[config.mk]
export PLATFORM = ihp-sg13g2
export DESIGN_NAME = uart_bsp_recv
export DESIGN_NICKNAME = d
export VERILOG_FILES = /design/src/rtl/uart_pkg.sv /design/src/rtl/uart_rx_sync.sv /design/src/rtl/uart_bsp_recv.sv
export SDC_FILE = /design/constraint.sdc
export NUM_CORES = 1
export LEC_CHECK = 0
export BUFFER_PORTS_ARGS = -buffer_cell sg13g2_buf_2
export CORE_MARGIN = 25
export CORE_UTILIZATION = 40
export CTS_BUF_LIST = sg13g2_buf_4
export DETAILED_ROUTE_END_ITERATION = 6
export PLACE_DENSITY = 0.67
export SLEW_MARGIN = 5
export SYNTH_ARGS = -nofsm -noshare
export SYNTH_HDL_FRONTEND = slang
export SYNTH_SLANG_ARGS = --single-unit
[constraint.sdc]
create_clock -name sys_clk -period 1.4 [get_ports sys_clk]
set_input_delay 0.28 -clock sys_clk [delete_from_list [all_inputs] [get_ports sys_clk]]
set_output_delay 0.28 -clock sys_clk [all_outputs]
set_load 0.01 [all_outputs]
[src/rtl/uart_pkg.sv]
// uart_pkg: baud constants, bsp_set encodings, receiver states and divisor lookup shared by the UART blocks
package uart_pkg;

    localparam logic [15:0] BPS_9600   = 16'd5207;
    localparam logic [15:0] BPS_19200  = 16'd2603;
    localparam logic [15:0] BPS_38400  = 16'd1301;
    localparam logic [15:0] BPS_57600  = 16'd867;
    localparam logic [15:0] BPS_115200 = 16'd433;

    localparam logic [2:0] BSP_9600   = 3'd0;
    localparam logic [2:0] BSP_19200  = 3'd1;
    localparam logic [2:0] BSP_38400  = 3'd2;
    localparam logic [2:0] BSP_57600  = 3'd3;
    localparam logic [2:0] BSP_115200 = 3'd4;

    typedef enum logic [1:0] {IDLE, START, DATA, STOP} rx_state_t;

    // Bit period minus one; unknown encodings fall back to 9600
    function automatic logic [15:0] bps_cnt_of(input logic [2:0] bsp);
        return (bsp == BSP_19200)  ? BPS_19200  :
               (bsp == BSP_38400)  ? BPS_38400  :
               (bsp == BSP_57600)  ? BPS_57600  :
               (bsp == BSP_115200) ? BPS_115200 : BPS_9600;
    endfunction

endpackage

[src/rtl/uart_rx_sync.sv]
// uart_rx_sync: rxd synchroniser, falling-edge detect and sample value (2-of-3 majority under UART_RX_MAJORITY_EN)
module uart_rx_sync #(
    parameter int SYNC_STAGES = 2
) (
    input  logic sys_clk,
    input  logic sys_rst_n,
    input  logic uart_rxd,
    output logic rx_fall,
    output logic rx_smp
);

    logic [SYNC_STAGES-1:0] sync;
    logic                   rx_s;
    logic                   rx_d;

    assign rx_s    = sync[SYNC_STAGES-1];
    assign rx_fall = rx_d & ~rx_s;

    always_ff @(posedge sys_clk) begin
        if (!sys_rst_n) begin
            sync <= '1;
            rx_d <= 1'b1;
        end else begin
            sync <= {sync[SYNC_STAGES-2:0], uart_rxd};
            rx_d <= rx_s;
        end
    end

`ifdef UART_RX_MAJORITY_EN
    logic rx_dd;

    always_ff @(posedge sys_clk) begin
        if (!sys_rst_n)
            rx_dd <= 1'b1;
        else
            rx_dd <= rx_d;
    end

    // History window is {rx_dd, rx_d, rx_s}, so the sample point stays where it is without the filter
    assign rx_smp = (rx_s & rx_d) | (rx_s & rx_dd) | (rx_d & rx_dd);
`else
    assign rx_smp = rx_s;
`endif

endmodule

[src/rtl/uart_bsp_recv.sv]
// uart_bsp_recv: 8N1 UART receiver with bsp_set-selected baud; UART_RX_MAJORITY_EN enables majority sampling
module uart_bsp_recv
    import uart_pkg::*;
#(
    parameter int SYNC_STAGES = 2
) (
    input  logic       sys_clk,
    input  logic       sys_rst_n,
    input  logic       uart_rxd,
    input  logic [2:0] bsp_set,
    output logic [7:0] uart_dout,
    output logic       uart_done,
    output logic       rx_flag,
    output logic       frame_err
);

    rx_state_t   state;
    logic [15:0] clk_cnt;
    logic [15:0] bps_cnt;
    logic [2:0]  bit_cnt;
    logic [7:0]  shift_reg;
    logic        rx_fall;
    logic        rx_smp;
    logic        bit_end;

    uart_rx_sync #(.SYNC_STAGES(SYNC_STAGES)) u_sync (
        .sys_clk   (sys_clk),
        .sys_rst_n (sys_rst_n),
        .uart_rxd  (uart_rxd),
        .rx_fall   (rx_fall),
        .rx_smp    (rx_smp)
    );

    assign bit_end = (clk_cnt == bps_cnt);

    always_ff @(posedge sys_clk) begin
        if (!sys_rst_n) begin
            state     <= IDLE;
            clk_cnt   <= '0;
            bps_cnt   <= '0;
            bit_cnt   <= '0;
            shift_reg <= '0;
            uart_dout <= '0;
            uart_done <= 1'b0;
            rx_flag   <= 1'b0;
            frame_err <= 1'b0;
        end else begin
            uart_done <= 1'b0;
            frame_err <= 1'b0;
            case (state)
                IDLE: if (rx_fall) begin
                    state   <= START;
                    clk_cnt <= '0;
                    bit_cnt <= '0;
                    bps_cnt <= bps_cnt_of(bsp_set);
                    rx_flag <= 1'b1;
                end
                // A start bit still high at its midpoint was a glitch
                START: if (clk_cnt == (bps_cnt >> 1)) begin
                    clk_cnt <= '0;
                    state   <= rx_smp ? IDLE : DATA;
                    rx_flag <= ~rx_smp;
                end else begin
                    clk_cnt <= clk_cnt + 16'd1;
                end
                DATA: if (bit_end) begin
                    clk_cnt   <= '0;
                    shift_reg <= {rx_smp, shift_reg[7:1]};
                    bit_cnt   <= bit_cnt + 3'd1;
                    if (bit_cnt == 3'd7)
                        state <= STOP;
                end else begin
                    clk_cnt <= clk_cnt + 16'd1;
                end
                STOP: if (bit_end) begin
                    clk_cnt   <= '0;
                    state     <= IDLE;
                    rx_flag   <= 1'b0;
                    uart_done <= rx_smp;
                    frame_err <= ~rx_smp;
                    if (rx_smp)
                        uart_dout <= shift_reg;
                end else begin
                    clk_cnt <= clk_cnt + 16'd1;
                end
                default: state <= IDLE;
            endcase
        end
    end

endmodule

==> flow_metrics.env <==
export IMPL_tapCellCount=0
export IMPL_die_area_um2=26590
export IMPL_final_core_util_pct=51.41
export IMPL_worstSetupStartpointType="flip-flop"
export IMPL_fanout_violations=0
export IMPL_tritoncts="built"
export IMPL_cap_violations=0
export IMPL_syn_inst=306
export IMPL_fp_dieW_um=163.1
export IMPL_grt_pass1_vias=2337
export IMPL_core_area_um2=12310
export IMPL_ys_top_cells_by_area="dfrbpq_1, xor2_1, nand2_1"
export IMPL_portBuffers=16
export IMPL_layout_min_cycle_time_ns=1.388
export IMPL_place_ws_ns=-0.03645
export IMPL_synth_area_um2=5113
export IMPL_final_area_um2=6330
export IMPL_routed_wl_um=8594
export IMPL_clock_latency_ns=0.24
export IMPL_crit_fanout=8
export IMPL_min_path_type="in -> reg"
export IMPL_place_hpwl_um=6571
export IMPL_io_pins=17
export IMPL_p_per_area_nw_per_um2=448.5
export IMPL_path_class="reg -> reg"
export IMPL_critPathCaptureType="flip-flop"
export IMPL_finalHoldViolations=0
export IMPL_required_ns=1.52
export IMPL_n_antenna_cell=0
export IMPL_synth_top_area_share_pct=51.74
export IMPL_cts_root_buf="buf_4"
export IMPL_placedInstanceArea_um2=5906
export IMPL_syn2layout_area_growth_pct=23.81
export IMPL_place_congestion=0.4761
export IMPL_yosys_area_top_type="dfrbpq_1"
export IMPL_dp_cells=404
export IMPL_placementRows=29
export IMPL_status="completed"
export IMPL_synth_most_common_cell="dfrbpq_1"
export IMPL_fill_cells=720
export IMPL_tns_ns=0
export IMPL_fin_ws_ns=0.01247
export IMPL_yosysSeqAreaShare_pct=51.74
export IMPL_drc_errors=0
export IMPL_grt_max_degree=9
export IMPL_worst_slew_pin_transition_ns=0.2534
export IMPL_cts_max_level=3
export IMPL_peakVddDrop_v=0.005315
export IMPL_vias_per_cell=5.330
export IMPL_initial_core_util_pct=41.53
export IMPL_drt_iter0_markers=92
export IMPL_reg_top3="clk_cnt: 16 flops, bps_cnt: 11 flops"
export IMPL_postSynthAreaPerCell_um2=16.71
export IMPL_synth_flop_cell="dfrbpq_1"
export IMPL_yosysWarnings=1
export IMPL_finalCritPeriodShare_pct=99.11
export IMPL_synth_common_cells="dfrbpq_1, nand2_1, nor2_1, a21oi_1, o21ai_1"
export IMPL_dr_pass1_iters=5
export IMPL_clock_skew_ns=0.01253
export IMPL_fin_nets=430
export IMPL_numCtsBuffers=9
export IMPL_regMostFlops="clk_cnt"
export IMPL_p_leak_nw=402.0
export IMPL_routedWlPerCell_um=20.27
export IMPL_setup_viol=0
export IMPL_fin_cells=424
export IMPL_final_antenna_net_count=0
export IMPL_drive_above_1_share_pct=14.62
export IMPL_cts_hold_buffers=0
export IMPL_largest_reg_flops=16
export IMPL_grt_antenna_before_repair=0
export IMPL_grt_pass1_wl_um=13980
export IMPL_ys_types=29
export IMPL_vias=2260
export IMPL_slew_viol_final=0
export IMPL_relSlewSlack_pct=89.89
export IMPL_arrival_ns=1.50
export IMPL_rsz0062_at_grt="yes"
export IMPL_grt_util_all_layers_pct=4.576
export IMPL_overflow=0
export IMPL_clk_pin_slew_ns=0.06
export IMPL_timing_fmax_ghz=0.7207
export IMPL_cts_buffer_depth=2
export IMPL_synth_seq_cells=54
export IMPL_cts_sinks=54
export IMPL_die_height_um=163.1
[final cells by class]
type / count / area, µm² / area share [%]
multi-input cells: 229 / 2364 / 37.35
clock inverters: 2 / 10.89 / 0.1720
inverters: 8 / 43.55 / 0.6879
tie cells: 54 / 391.9 / 6.191
flip-flops and latches: 54 / 2658 / 41.99
clock buffers: 9 / 130.6 / 2.064
repair buffers: 68 / 731.2 / 11.55
[cells by family after synthesis]
logic type                share of synthesized area (%)
and+or+nand+nor                                   24.27
muxes                                             3.549
other                                            0.1419
AOI/OAI and AO/OA                                 8.623
buffers and inverters                             3.442
xor gates and xnor gates                          8.233
DFF                                               51.74
[worst paths after layout]
check | from | endpoint | slack, ns | depth (start not counted)
setup / recovery | clk_cnt[6] | clk_cnt[4] | 0.01 | 9
hold / removal | uart_rxd | u_sync.sync[0] | 0.20 | 2
setup reg to reg | clk_cnt[6] | clk_cnt[4] | 0.01 | 9
hold reg to reg | u_sync.sync[0] | u_sync.sync[1] | 0.27 | 1
[power breakdown]
part	switching [W]	total, W	internal [W]
registers	0.0000113	0.00211	0.00209
logic	0.0000994	0.000167	0.0000672
clock network	0.000325	0.000567	0.000242
[cell usage in the layout, fill, tap and decap left out]
cell type and count:
buf_16 2, nor2_1 31, nand2_1 31, nand3_1 9
nor3_1 8, buf_8 7, and3_1 2, or2_1 5
and3_2 1, a21oi_1 21, o21ai_1 22, a21oi_2 4
inv_1 10, nor3_2 3, nand2_2 4, xnor2_1 9
buf_2 18, nand4_1 6, and2_1 13, nor2_2 2
and4_1 1, dfrbpq_2 7, nor2b_1 5, xor2_1 20
dfrbpq_1 47, or4_1 3, nor4_2 3, mux2_1 10
a221oi_1 1, nor4_1 1, buf_4 11, nand2b_1 12
tiehi 54, buf_1 39, or3_1 2
[timing repair]
item,4_1_cts,5_1_grt
resized for setup,7,27
pin swaps,3,18
setup buffers,3,6
setup endpoints to repair,13,35
[per-layer routing]
layer   track usage (%)  routed length, µm
Metal5                0                  0
Metal4                0                167
Metal3            7.606               3978
Metal2            11.07               4449
[worst max-delay path, cell delays in order (launching register included)]
cell      delay (ns)
dfrbpq_2        0.22
xor2_1          0.11
a21oi_1         0.08
nand4_1         0.18
buf_2           0.14
o21ai_1         0.10
o21ai_1         0.09
o21ai_1         0.16
buf_8           0.13
nor2_1          0.04
[stage by stage]
step           total power [W]  hold WS (ns)
6_report              0.002839        0.2018
5_1_grt               0.002940        0.1822
2_1_floorplan         0.002230        0.2526
3_5_place_dp          0.002283        0.2613
3_3_place_gp          0.002281        0.2595
4_1_cts               0.002853        0.1944
Power figures use the tool's default switching activity.
